<file path="config.mk">
export PLATFORM = ihp-sg13g2
export DESIGN_NAME = fir_mac_sequencer
export DESIGN_NICKNAME = d
export VERILOG_FILES = /design/src/rtl/fir_pkg.sv /design/src/rtl/fir_mac.sv /design/src/rtl/fir_mac_sequencer.sv
export SDC_FILE = /design/constraint.sdc
export NUM_CORES = 2
export LEC_CHECK = 0
export BUFFER_PORTS_ARGS = -buffer_cell sg13g2_buf_2
export CORE_MARGIN = 24
export CORE_UTILIZATION = 45
export CTS_CLUSTER_DIAMETER = 80
export DETAILED_ROUTE_END_ITERATION = 10
export GPL_TIMING_DRIVEN = 0
export PLACE_DENSITY_LB_ADDON = 0.05
export SYNTH_ARGS = -nofsm -noshare
export SYNTH_HDL_FRONTEND = slang
export SYNTH_HIERARCHICAL = 1
export SYNTH_SLANG_ARGS = --single-unit
</file>
<file path="constraint.sdc">
create_clock -name clk -period 13.4 [get_ports clk]
set_input_delay 0.67 -clock clk [delete_from_list [all_inputs] [get_ports clk]]
set_output_delay 0.67 -clock clk [all_outputs]
set_load 0.005 [all_outputs]
</file>
<file path="src/rtl/fir_pkg.sv">
// Shared types and constants for the FIR MAC sequencer: FSM states, default
// geometry and the accumulator-width helper.
package fir_pkg;

  typedef enum logic [1:0] {
    StIdle,
    StMac,
    StOut
  } fir_state_e;

  localparam int unsigned DefaultN     = 21;
  localparam int unsigned DefaultWidth = 16;

  // Enough headroom to sum n full-precision products without overflow.
  function automatic int unsigned acc_width(input int unsigned width, input int unsigned n);
    return 2 * width + $clog2(n);
  endfunction

endpackage

</file>
<file path="src/rtl/fir_mac.sv">
// Shared signed multiplier and accumulator; one product is added per enabled cycle.
module fir_mac #(
  parameter int unsigned Width = 16,
  parameter int unsigned AccW  = 37
) (
  input  logic                    clk,
  input  logic                    rst,
  input  logic                    clr,
  input  logic                    en,
  input  logic signed [Width-1:0] a,
  input  logic signed [Width-1:0] b,
  output logic signed [AccW-1:0]  acc
);

  logic signed [2*Width-1:0] prod;
  logic signed [AccW-1:0]    acc_d, acc_q;

  assign prod = a * b;

  always_comb begin
    acc_d = acc_q;
    if (clr) begin
      acc_d = '0;
    end else if (en) begin
      acc_d = acc_q + {{(AccW-2*Width){prod[2*Width-1]}}, prod};
    end
  end

  always_ff @(posedge clk or posedge rst) begin
    if (rst) begin
      acc_q <= '0;
    end else begin
      acc_q <= acc_d;
    end
  end

  assign acc = acc_q;

endmodule

</file>
<file path="src/rtl/fir_mac_sequencer.sv">
// Time-multiplexed N-tap FIR: one tap per cycle through a single MAC.
// Define FIR_SAT_EN to saturate the output instead of wrapping it.
module fir_mac_sequencer
  import fir_pkg::*;
#(
  parameter int unsigned N     = DefaultN,
  parameter int unsigned WIDTH = DefaultWidth
) (
  input  logic                    clk,
  input  logic                    rst,
  input  logic                    s_valid,
  output logic                    s_ready,
  input  logic signed [WIDTH-1:0] s_data,
  output logic                    m_valid,
  input  logic                    m_ready,
  output logic signed [WIDTH-1:0] m_data,
  input  logic                    coef_we,
  input  logic [$clog2(N)-1:0]    coef_addr,
  input  logic signed [WIDTH-1:0] coef_wdata,
  output logic                    busy
);

  localparam int unsigned     AddrW   = $clog2(N);
  localparam int unsigned     AccW    = acc_width(WIDTH, N);
  localparam logic [AddrW-1:0] LastTap = AddrW'(N - 1);
  localparam logic [AddrW:0]   NExt    = (AddrW + 1)'(N);

  fir_state_e state_d, state_q;
  logic [AddrW-1:0] tap_d, tap_q;
  logic [AddrW-1:0] wr_ptr_d, wr_ptr_q;
  logic signed [WIDTH-1:0] ring_q [N];
  logic signed [WIDTH-1:0] coef_q [N];

  logic                   mac_clr, mac_en, accept, coef_wr;
  logic [AddrW:0]         rd_sum;
  logic [AddrW-1:0]       rd_idx;
  logic signed [AccW-1:0] acc, shifted;

  assign accept  = (state_q == StIdle) && s_valid;
  assign coef_wr = (state_q == StIdle) && coef_we && (coef_addr <= LastTap);
  assign busy    = (state_q != StIdle);

  // Ring read index (wr_ptr - tap) mod N without a divider.
  always_comb begin
    rd_sum = {1'b0, wr_ptr_q} + NExt - {1'b0, tap_q};
    rd_idx = (rd_sum >= NExt) ? AddrW'(rd_sum - NExt) : AddrW'(rd_sum);
  end

  always_comb begin
    state_d  = state_q;
    tap_d    = tap_q;
    wr_ptr_d = wr_ptr_q;
    mac_clr  = 1'b0;
    mac_en   = 1'b0;
    s_ready  = 1'b0;
    m_valid  = 1'b0;
    unique case (state_q)
      StIdle: begin
        s_ready = 1'b1;
        if (s_valid) begin
          mac_clr = 1'b1;
          tap_d   = '0;
          state_d = StMac;
        end
      end
      StMac: begin
        mac_en = 1'b1;
        if (tap_q == LastTap) begin
          tap_d   = '0;
          state_d = StOut;
        end else begin
          tap_d = tap_q + 1'b1;
        end
      end
      StOut: begin
        m_valid = 1'b1;
        if (m_ready) begin
          wr_ptr_d = (wr_ptr_q == LastTap) ? '0 : wr_ptr_q + 1'b1;
          state_d  = StIdle;
        end
      end
      default: state_d = StIdle;
    endcase
  end

  always_ff @(posedge clk or posedge rst) begin
    if (rst) begin
      state_q  <= StIdle;
      tap_q    <= '0;
      wr_ptr_q <= '0;
      for (int i = 0; i < int'(N); i++) begin
        ring_q[i] <= '0;
        coef_q[i] <= '0;
      end
    end else begin
      state_q  <= state_d;
      tap_q    <= tap_d;
      wr_ptr_q <= wr_ptr_d;
      if (accept) begin
        ring_q[wr_ptr_q] <= s_data;
      end
      if (coef_wr) begin
        coef_q[coef_addr] <= coef_wdata;
      end
    end
  end

  fir_mac #(
    .Width(WIDTH),
    .AccW (AccW)
  ) u_fir_mac (
    .clk(clk),
    .rst(rst),
    .clr(mac_clr),
    .en (mac_en),
    .a  (ring_q[rd_idx]),
    .b  (coef_q[tap_q]),
    .acc(acc)
  );

  // Arithmetic shift floors toward minus infinity; acc is frozen outside MAC.
  assign shifted = acc >>> (WIDTH - 1);

`ifdef FIR_SAT_EN
  localparam logic signed [AccW-1:0] SatMax = {{(AccW-WIDTH+1){1'b0}}, {(WIDTH-1){1'b1}}};
  localparam logic signed [AccW-1:0] SatMin = {{(AccW-WIDTH+1){1'b1}}, {(WIDTH-1){1'b0}}};
  always_comb begin
    m_data = shifted[WIDTH-1:0];
    if (shifted > SatMax) begin
      m_data = {1'b0, {(WIDTH-1){1'b1}}};
    end else if (shifted < SatMin) begin
      m_data = {1'b1, {(WIDTH-1){1'b0}}};
    end
  end
`else
  assign m_data = shifted[WIDTH-1:0];
`endif

endmodule
</file>
<file path="ihp-sg13g2_excerpts/config.mk">
# Excerpt of ihp-sg13g2/config.mk
# The design's config.mk overrides what is set with ?=.
export DONT_USE_CELLS += \
sg13g2_lgcp_1 \
sg13g2_sighold \
sg13g2_slgcp_1 \
sg13g2_dfrbp_2
export IO_PLACER_V ?= Metal2
export IO_PLACER_H ?= Metal3
export CORE_MARGIN ?= 17.5
export PLACE_DENSITY ?= 0.65
export MIN_ROUTING_LAYER    ?= Metal2
export MAX_ROUTING_LAYER    ?= Metal5
</file>
<file path="ihp-sg13g2_excerpts/tech.lef">
# Excerpt of ihp-sg13g2/lef/sg13g2_tech.lef
LAYER Metal2
  TYPE ROUTING ;
  DIRECTION VERTICAL ;
  PITCH 0.48 ;
  WIDTH 0.20 ;
END Metal2
LAYER Metal3
  TYPE ROUTING ;
  DIRECTION HORIZONTAL ;
  PITCH 0.42 ;
  WIDTH 0.20 ;
END Metal3
LAYER Metal4
  TYPE ROUTING ;
  DIRECTION VERTICAL ;
  PITCH 0.48 ;
  WIDTH 0.20 ;
END Metal4
LAYER Metal5
  TYPE ROUTING ;
  DIRECTION HORIZONTAL ;
  PITCH 0.42 ;
  WIDTH 0.20 ;
END Metal5
# Excerpt of ihp-sg13g2/lef/sg13g2_stdcell.lef
SITE CoreSite
  CLASS CORE ;
  SIZE 0.48 BY 3.78 ;
END CoreSite
</file>
<file path="ihp-sg13g2_excerpts/setRC.tcl">
# Excerpt of ihp-sg13g2/setRC.tcl
# Resistance in kohm and capacitance in pF, per um of wire. Final timing uses extracted values instead.
set_layer_rc -layer Metal2 -resistance 2.53519E-03 -capacitance 1.69121E-04
set_layer_rc -layer Metal3 -resistance 1.54329E-03 -capacitance 1.82832E-04
set_layer_rc -layer Metal4 -resistance 6.31424E-04 -capacitance 1.66454E-04
set_layer_rc -layer Metal5 -resistance 6.84051E-04 -capacitance 8.57431E-05
set_wire_rc -signal -resistance 2.07259E-03 -capacitance 1.73072E-04
set_wire_rc -clock -resistance 2.48603E-03 -capacitance 1.44812E-04
</file>
<file path="ihp-sg13g2_excerpts/cells.lib">
/* Excerpt of the cell library that the flow read, with its values unchanged. Cells: for some kinds
   of gate, the type with the most total area after synthesis. It also covers part of the worst
   setup path after layout. Delay tables are given for some arcs of that path, cut to the rows and
   columns near its slews and loads. Of an arc's conditions, only those that set its delay on the
   path are kept. Everything else is left out. */
/* ihp-sg13g2/lib/sg13g2_stdcell_typ_1p20V_25C.lib */
library (sg13g2_stdcell_typ_1p20V_25C) {
  delay_model : table_lookup;
  capacitive_load_unit (1,pf);
  leakage_power_unit : "1pW";
  time_unit : "1ns";
  voltage_unit : "1V";
  nom_temperature : 25;
  nom_voltage : 1.2;
  operating_conditions (sg13g2_stdcell_typ_1p20V_25C) {
    process : 1;
    temperature : 25;
    voltage : 1.2;
  }
  lu_table_template (TIMING_DELAY_7x7ds1) {
    variable_1 : input_net_transition;
    variable_2 : total_output_net_capacitance;
  }
  cell (sg13g2_a21o_1) {
    area : 12.7008;
    pin (X) {
      direction : "output";
      function : "((A1*A2)+B1)";
      timing () {
        related_pin : "A1";
        timing_sense : positive_unate;
        timing_type : combinational;
        when : "!B1";
        cell_rise (TIMING_DELAY_7x7ds1) {
          index_1 ("0.174, 0.3294, 0.6408");
          index_2 ("0.001, 0.0234");
          values ( \
            "0.142067, 0.214006", \
            "0.179515, 0.252822", \
            "0.23237, 0.310828" \
          );
        }
      }
    }
    pin (A1) {
      direction : "input";
      capacitance : 0.00271758;
      rise_capacitance : 0.00270998;
      fall_capacitance : 0.00272519;
    }
    pin (A2) {
      direction : "input";
      capacitance : 0.00280734;
      rise_capacitance : 0.00285139;
      fall_capacitance : 0.00276328;
    }
    pin (B1) {
      direction : "input";
      capacitance : 0.00263163;
      rise_capacitance : 0.00269596;
      fall_capacitance : 0.00256731;
    }
  }
  cell (sg13g2_and3_1) {
    area : 12.7008;
    pin (X) {
      direction : "output";
      function : "(A*B*C)";
      timing () {
        related_pin : "B";
        timing_sense : positive_unate;
        timing_type : combinational;
        cell_rise (TIMING_DELAY_7x7ds1) {
          index_1 ("0.0966, 0.174, 0.3294");
          index_2 ("0.001, 0.0234");
          values ( \
            "0.129781, 0.205969", \
            "0.152556, 0.230409", \
            "0.186527, 0.267492" \
          );
        }
      }
    }
    pin (A) {
      direction : "input";
      capacitance : 0.00253572;
      rise_capacitance : 0.0025286;
      fall_capacitance : 0.00254283;
    }
    pin (B) {
      direction : "input";
      capacitance : 0.00251441;
      rise_capacitance : 0.00255653;
      fall_capacitance : 0.00247229;
    }
    pin (C) {
      direction : "input";
      capacitance : 0.00252248;
      rise_capacitance : 0.00257661;
      fall_capacitance : 0.00246835;
    }
  }
  cell (sg13g2_buf_2) {
    area : 9.072;
    pin (X) {
      direction : "output";
      function : "A";
      timing () {
        related_pin : "A";
        timing_sense : positive_unate;
        timing_type : combinational;
        cell_rise (TIMING_DELAY_7x7ds1) {
          index_1 ("0.0186, 0.0966, 0.174");
          index_2 ("0.001, 0.0468, 0.078");
          values ( \
            "0.0560683, 0.126202, 0.169967", \
            "0.0935084, 0.164723, 0.20844", \
            "0.117733, 0.190429, 0.234213" \
          );
        }
      }
    }
    pin (A) {
      direction : "input";
      capacitance : 0.00261926;
      rise_capacitance : 0.002663;
      fall_capacitance : 0.00257552;
    }
  }
  cell (sg13g2_dfrbpq_1) {
    area : 48.9888;
    cell_leakage_power : 510.516;
    pin (Q) {
      direction : "output";
      function : "IQ";
      timing () {
        related_pin : "CLK";
        timing_sense : non_unate;
        timing_type : rising_edge;
        cell_rise (TIMING_DELAY_7x7ds1) {
          index_1 ("0.0186, 0.0966, 0.174");
          index_2 ("0.001, 0.0234");
          values ( \
            "0.156312, 0.221556", \
            "0.193883, 0.259702", \
            "0.219552, 0.28525" \
          );
        }
      }
    }
    pin (CLK) {
      direction : "input";
      capacitance : 0.00276968;
      rise_capacitance : 0.00296935;
      fall_capacitance : 0.00253673;
    }
    pin (D) {
      direction : "input";
      capacitance : 0.00141962;
      rise_capacitance : 0.00140953;
      fall_capacitance : 0.00142972;
    }
    pin (RESET_B) {
      direction : "input";
      capacitance : 0.00508666;
      rise_capacitance : 0.00509659;
      fall_capacitance : 0.00507838;
    }
    ff (IQ,IQN) {
      clear : "RESET_B'";
      clocked_on : "CLK";
      next_state : "D";
    }
  }
  cell (sg13g2_mux2_1) {
    area : 18.144;
    cell_leakage_power : 246.339;
    pin (X) {
      direction : "output";
      function : "(!S*A0)+(S*A1)";
    }
    pin (A0) {
      direction : "input";
      capacitance : 0.00278055;
      rise_capacitance : 0.00282301;
      fall_capacitance : 0.00273808;
    }
    pin (A1) {
      direction : "input";
      capacitance : 0.00288461;
      rise_capacitance : 0.0029269;
      fall_capacitance : 0.00284232;
    }
    pin (S) {
      direction : "input";
      capacitance : 0.00505031;
      rise_capacitance : 0.00509659;
      fall_capacitance : 0.00500403;
    }
  }
  cell (sg13g2_nand2_1) {
    area : 7.2576;
    cell_leakage_power : 81.2456;
    pin (Y) {
      direction : "output";
      function : "!(A*B)";
    }
    pin (A) {
      direction : "input";
      capacitance : 0.00288593;
      rise_capacitance : 0.00292764;
      fall_capacitance : 0.00284422;
    }
    pin (B) {
      direction : "input";
      capacitance : 0.00297812;
      rise_capacitance : 0.00309603;
      fall_capacitance : 0.0028602;
    }
  }
  cell (sg13g2_nand3_1) {
    area : 9.072;
    pin (Y) {
      direction : "output";
      function : "!(A*B*C)";
      timing () {
        related_pin : "C";
        timing_sense : negative_unate;
        timing_type : combinational;
        cell_fall (TIMING_DELAY_7x7ds1) {
          index_1 ("0.0186, 0.0966, 0.174");
          index_2 ("0.001, 0.0234");
          values ( \
            "0.0571511, 0.192513", \
            "0.0828929, 0.223763", \
            "0.099889, 0.250183" \
          );
        }
      }
    }
    pin (A) {
      direction : "input";
      capacitance : 0.00287977;
      rise_capacitance : 0.00291574;
      fall_capacitance : 0.0028438;
    }
    pin (B) {
      direction : "input";
      capacitance : 0.00300949;
      rise_capacitance : 0.00311491;
      fall_capacitance : 0.00290407;
    }
    pin (C) {
      direction : "input";
      capacitance : 0.00297917;
      rise_capacitance : 0.00310025;
      fall_capacitance : 0.00285809;
    }
  }
  cell (sg13g2_nor2_1) {
    area : 7.2576;
    pin (Y) {
      direction : "output";
      function : "!(A+B)";
      timing () {
        related_pin : "B";
        timing_sense : negative_unate;
        timing_type : combinational;
        cell_rise (TIMING_DELAY_7x7ds1) {
          index_1 ("0.0186, 0.0966, 0.174");
          index_2 ("0.001, 0.0234");
          values ( \
            "0.0354437, 0.167884", \
            "0.0583183, 0.203188", \
            "0.0706742, 0.236449" \
          );
        }
      }
    }
    pin (A) {
      direction : "input";
      capacitance : 0.00304068;
      rise_capacitance : 0.00301218;
      fall_capacitance : 0.00306918;
    }
    pin (B) {
      direction : "input";
      capacitance : 0.00291906;
      rise_capacitance : 0.00299277;
      fall_capacitance : 0.00284534;
    }
  }
  cell (sg13g2_o21ai_1) {
    area : 9.072;
    cell_leakage_power : 126.64;
    pin (Y) {
      direction : "output";
      function : "!((A1+A2)*B1)";
      timing () {
        related_pin : "A2";
        timing_sense : negative_unate;
        timing_type : combinational;
        cell_fall (TIMING_DELAY_7x7ds1) {
          index_1 ("0.174, 0.3294, 0.6408");
          index_2 ("0.001, 0.0234, 0.039");
          values ( \
            "0.0752713, 0.197652, 0.26575", \
            "0.0903018, 0.244209, 0.320506", \
            "0.105905, 0.314431, 0.408094" \
          );
        }
      }
    }
    pin (A1) {
      direction : "input";
      capacitance : 0.00337155;
      rise_capacitance : 0.00346418;
      fall_capacitance : 0.00327892;
    }
    pin (A2) {
      direction : "input";
      capacitance : 0.0033406;
      rise_capacitance : 0.00352754;
      fall_capacitance : 0.00315366;
    }
    pin (B1) {
      direction : "input";
      capacitance : 0.00320963;
      rise_capacitance : 0.00329962;
      fall_capacitance : 0.00311964;
    }
  }
  cell (sg13g2_xnor2_1) {
    area : 14.5152;
    cell_leakage_power : 194.767;
    pin (Y) {
      direction : "output";
      function : "!(A^B)";
    }
    pin (A) {
      direction : "input";
      capacitance : 0.00562179;
      rise_capacitance : 0.00565498;
      fall_capacitance : 0.0055886;
    }
    pin (B) {
      direction : "input";
      capacitance : 0.00508831;
      rise_capacitance : 0.00510961;
      fall_capacitance : 0.00506701;
    }
  }
}
</file>
## Use of the excerpt's cells after synthesis

Instances and area:

| cell | count | total area (µm²) |
|---|---|---|
| dfrbpq_1 | 721 | 35,320.9 |
| mux2_1 | 667 | 12,102.0 |
| xnor2_1 | 452 | 6,560.9 |
| nand2_1 | 595 | 4,318.3 |
| o21ai_1 | 372 | 3,374.8 |
| nor2_1 | 315 | 2,286.1 |
| nand3_1 | 130 | 1,179.4 |
| a21o_1 | 77 | 978.0 |
| buf_2 | 84 | 762.0 |
| and3_1 | 17 | 215.9 |
| other types (32) | 1,963 | 22,765.8 |
| total | 5,393 | 89,864.2 |

## Slew, load and delay along the final worst setup path

Extracted parasitics: loads include the wires, and delays are computed at the effective capacitance, not at the whole load.

- Path kind: reg2reg
- Launch clock arrival: 0.3570 ns

Arc by arc:

| cell | arc | edge in and out | wire delay to the input (ns) | input slew (ns) | fanout | load capacitance (pF) | cell delay (ns) | output arrival (ns) |
|---|---|---|---|---|---|---|---|---|
| dfrbpq_1 | CLK->Q | rise->rise | 0.0000 | 0.0248 | 1 | 0.0095 | 0.1840 | 0.5410 |
| buf_8 | A->X | rise->rise | 0.0001 | 0.0481 | 4 | 0.0235 | 0.0790 | 0.6200 |
| buf_2 | A->X | rise->rise | 0.0003 | 0.0260 | 3 | 0.0644 | 0.1525 | 0.7728 |
| buf_1 | A->X | rise->rise | 0.0001 | 0.1376 | 8 | 0.1006 | 0.3716 | 1.1446 |
| a21o_1 | A1->X | rise->rise | 0.0009 | 0.4103 | 2 | 0.0082 | 0.2171 | 1.3626 |
| nand3_1 | C->Y | rise->fall | 0.0001 | 0.0552 | 2 | 0.0105 | 0.1277 | 1.4904 |
| o21ai_1 | B1->Y | fall->rise | 0.0001 | 0.1159 | 2 | 0.0085 | 0.0875 | 1.5780 |
| and3_1 | B->X | rise->rise | 0.0001 | 0.1192 | 1 | 0.0124 | 0.1752 | 1.7532 |
| buf_8 | A->X | rise->rise | 0.0002 | 0.0671 | 3 | 0.0186 | 0.0862 | 1.8397 |
| buf_1 | A->X | rise->rise | 0.0003 | 0.0247 | 8 | 0.0488 | 0.1882 | 2.0282 |
| nand2_2 | A->Y | rise->fall | 0.0016 | 0.2037 | 1 | 0.0042 | 0.0740 | 2.1038 |
| buf_4 | A->X | fall->fall | 0.0000 | 0.0542 | 7 | 0.0371 | 0.1045 | 2.2083 |
| [... 45 more ...] | - | - | - | - | - | - | - | - |
| o21ai_1 | A1->Y | fall->rise | 0.0003 | 0.0346 | 1 | 0.0040 | 0.0939 | 9.8534 |
| nand3_1 | B->Y | rise->fall | 0.0000 | 0.0786 | 2 | 0.0112 | 0.1380 | 9.9914 |
| nor3_2 | C->Y | fall->rise | 0.0001 | 0.1183 | 5 | 0.0218 | 0.1723 | 10.1638 |
| o21ai_1 | A2->Y | rise->fall | 0.0001 | 0.1741 | 1 | 0.0078 | 0.1124 | 10.2764 |
| a21oi_2 | A2->Y | fall->rise | 0.0001 | 0.0721 | 3 | 0.0219 | 0.1328 | 10.4092 |
| nand2_2 | B->Y | rise->fall | 0.0006 | 0.1162 | 1 | 0.0031 | 0.0662 | 10.4760 |
| a21o_1 | A2->X | fall->fall | 0.0000 | 0.0547 | 1 | 0.0038 | 0.1231 | 10.5991 |
| a21oi_1 | A2->Y | fall->rise | 0.0000 | 0.0297 | 1 | 0.0059 | 0.0880 | 10.6871 |
| xor2_1 | B->X | rise->rise | 0.0000 | 0.0770 | 1 | 0.0140 | 0.1739 | 10.8610 |
| nand2_1 | B->Y | rise->fall | 0.0003 | 0.1441 | 1 | 0.0061 | 0.0946 | 10.9559 |
| xor2_1 | B->X | fall->fall | 0.0001 | 0.0960 | 1 | 0.0038 | 0.1199 | 11.0759 |
| nor2_1 | B->Y | fall->rise | 0.0000 | 0.0557 | 1 | 0.0025 | 0.0555 | 11.1314 |

- Arrival: 11.1314 ns
- Data required time: 13.6270 ns
- Slack: 2.4956 ns

==> results by group <==
Setup path
  • Depth of the worst register-to-register path: 68
  • Most used cell, CP: buf_1
  • Slowest stage delay, CP: 0.48 ns
  • Critical Path Start Type: flip-flop
  • Data arrival at the endpoint of the critical path: roughly 11 ns
  • Reg-to-reg endpoint: u_fir_mac/acc[30]$_DFFE_PP0P_
  • Slowest cell on the critical path: nand4_1
  • Peak fanout along the critical path: 8
  • Worst EP required: 13.63 ns
  • Crit end category: flip-flop
  • Worst Setup Path Type: reg2reg
  • Worst flop-to-flop path startpoint: tap_q[2]$_DFFE_PP0P_
  • Worst R2R Setup Slack: between 2 and 2.5 ns

Floorplan
  • Well Taps: 0
  • Core outline area: approximately 0.19 mm^2
  • IO Count: 61
  • Die X: 492 um
  • Initial Util: 45.6%
  • Die Area: 0.242 mm^2
  • Die height: 492 um
  • Row cnt: 116

Worst hold path
  • Classification of the worst-slack hold path: reg2reg
  • Hold path depth: 2
  • Worst Min Path Start: ring_q[239]$_DFFE_PP0P_
  • Hold path endpoint: ring_q[239]$_DFFE_PP0P_

Cells and area
  • Nets: 5899
  • Area growth from synthesis to layout: 9.81%
  • Antenna fix cells: 0
  • Layout cell share with drive strength beyond 1: 6.05%

STA
  • Worst slew margin relative to its limit: roughly three quarters
  • Count of final hold-check violations: 0
  • Min Tclk post-route: 10.90 ns
  • Final period util: 81.4%
  • Fin Clk Skew: 0.0270 ns
  • Final setup slack of the worst path: 2.50 ns
  • Number of max-fanout violations in the final report: 1
  • Setup violators final: 0
  • Count of final max-slew check failures: 0
  • Measured slew at the worst slew-check pin: 0.664 ns
  • Achievable frequency: 91.7 MHz
  • Setup repair after global routing missed its margin: no

Clocking
  • Clk sinks: 715
  • Insertion delay of the later-clocked pin in the worst-skew pair: 0.37 ns
  • CTS hold repair buffers: 0
  • Root buffer cell: buf_16
  • Worst-path clk slew: 0.02 ns
  • Clock tree from TritonCTS: done
  • TritonCTS Buffers: 111
  • Post-CTS setup-driven buffer insertion count: 0
  • CTS-repair resized insts: 0
  • Maximum clock path buffer count: 3
  • Max H-tree Level: 4

Placed design
  • DP Worst Slack: 2.64 ns
  • Total half-perimeter wirelength after legalization and detailed placement: 175 mm
  • Number of port buffers: 24
  • Routability Congestion: 0.467

Detailed routing
  • Antenna viol nets, final: 0
  • Iteration count of the initial detailed-routing pass: 4
  • Mean routed wirelength per cell: 37.3 um
  • DR vias: 39700
  • Routed WL: 219 mm
  • Starting DRC count in detailed routing: roughly 2200
  • Average via count per standard cell: 6.76
  • Detailed-route DRC error count: 0

Run status
  • Violated checks: fanout limit
  • Run status: complete, but fails checks

Global route
  • Global-route wire length before repair: 317 mm
  • Number of antenna violations at the first check in global routing: 0
  • Vias in the first global route: 40600
  • Pin count of the biggest net entering global routing: 17
  • Leftover overflow at the end of global routing: 0
  • Total global-route track usage: 11.5%

Logic synthesis
  • Number of synthesis warnings: 4
  • Synthesized netlist net count: approximately 5300
  • Netlist Area Pre-Place: between 0.08 and 0.09 mm^2
  • Cell count after synthesis: 5288
  • Average cell area after synthesis: 16.8 um^2

Job
  • Max-capacitance violation count: 0
[state kept, by name (all words and copies together), names as in the netlist]
register       cells
coef_q           336
ring_q           336
state_q            2
tap_q              5
u_fir_mac/acc     31
wr_ptr_q           5
[layout make-up]
class	count	area, um^2
sequential	715	35000
multi-input combinational	3835	47200
buffer	559	5390
timing repair buffer	456	3350
clock inverter	11	78.0
fill	11000	97200
clock buffer	117	5260
inverter	179	985
[worst max-delay path: cells and delay by family, from the launching register on]
kind            cells  cell delay [ns]
simple gates       17             2.44
mux                 1             0.23
flops               1             0.18
buf+inv            24             3.85
compound gates     21             3.02
xor+xnor            5             1.06
[per-stage QoR]
step | setup TNS [ns] | area, um^2 | hold WS (ns) | cells | util (%)
floorplan | 0 | 88600 | 0.279 | 5288 | -
global placement | -2797.03 | 88800 | 0.292 | 5312 | 45.7
detailed placement | 0 | 91900 | 0.294 | 5744 | 47.3
CTS | 0 | 97300 | 0.304 | 5872 | 50.0
global route | 0 | 97300 | 0.313 | 5872 | 50.0
finish | 0 | 97300 | 0.301 | 5872 | 50.0
[cell usage in the layout, fill, tap and decap left out, drive strengths merged, types with 157 or more instances in the layout]
cell,count
dfrbpq,715
nand2b,157
nand2,591
inv,190
a21oi,185
mux2,663
o21ai,358
nor2,308
xnor2,448
buf,1132
[worst max-delay path by stage]
stage / start / end / cells after the start
floorplan: rst / coef_q[0]$_DFFE_PP0P_ / 1
global placement: rst / ring_q[33]$_DFFE_PP0P_ / 2
detailed placement: tap_q[2]$_DFFE_PP0P_ / u_fir_mac/acc[30]$_DFFE_PP0P_ / 68
CTS: tap_q[2]$_DFFE_PP0P_ / u_fir_mac/acc[30]$_DFFE_PP0P_ / 68
global route: tap_q[2]$_DFFE_PP0P_ / u_fir_mac/acc[30]$_DFFE_PP0P_ / 68
finish: tap_q[2]$_DFFE_PP0P_ / u_fir_mac/acc[30]$_DFFE_PP0P_ / 68
[routing by layer]
metal   vias to the layer above  part of all wire (%)  global-route usage (%)  wire (um)
Metal2                    18900                    49                    26.6     108000
Metal3                      906                    47                    19.7     103000
Metal1                    19800                     -                       -          -
Metal5                        -                 0.022                       0         49
Metal4                        6                   3.6                   0.225       7790
Power is not shown: default switching activity piles up to over one toggle a cycle in this logic, so the estimate is an artifact.
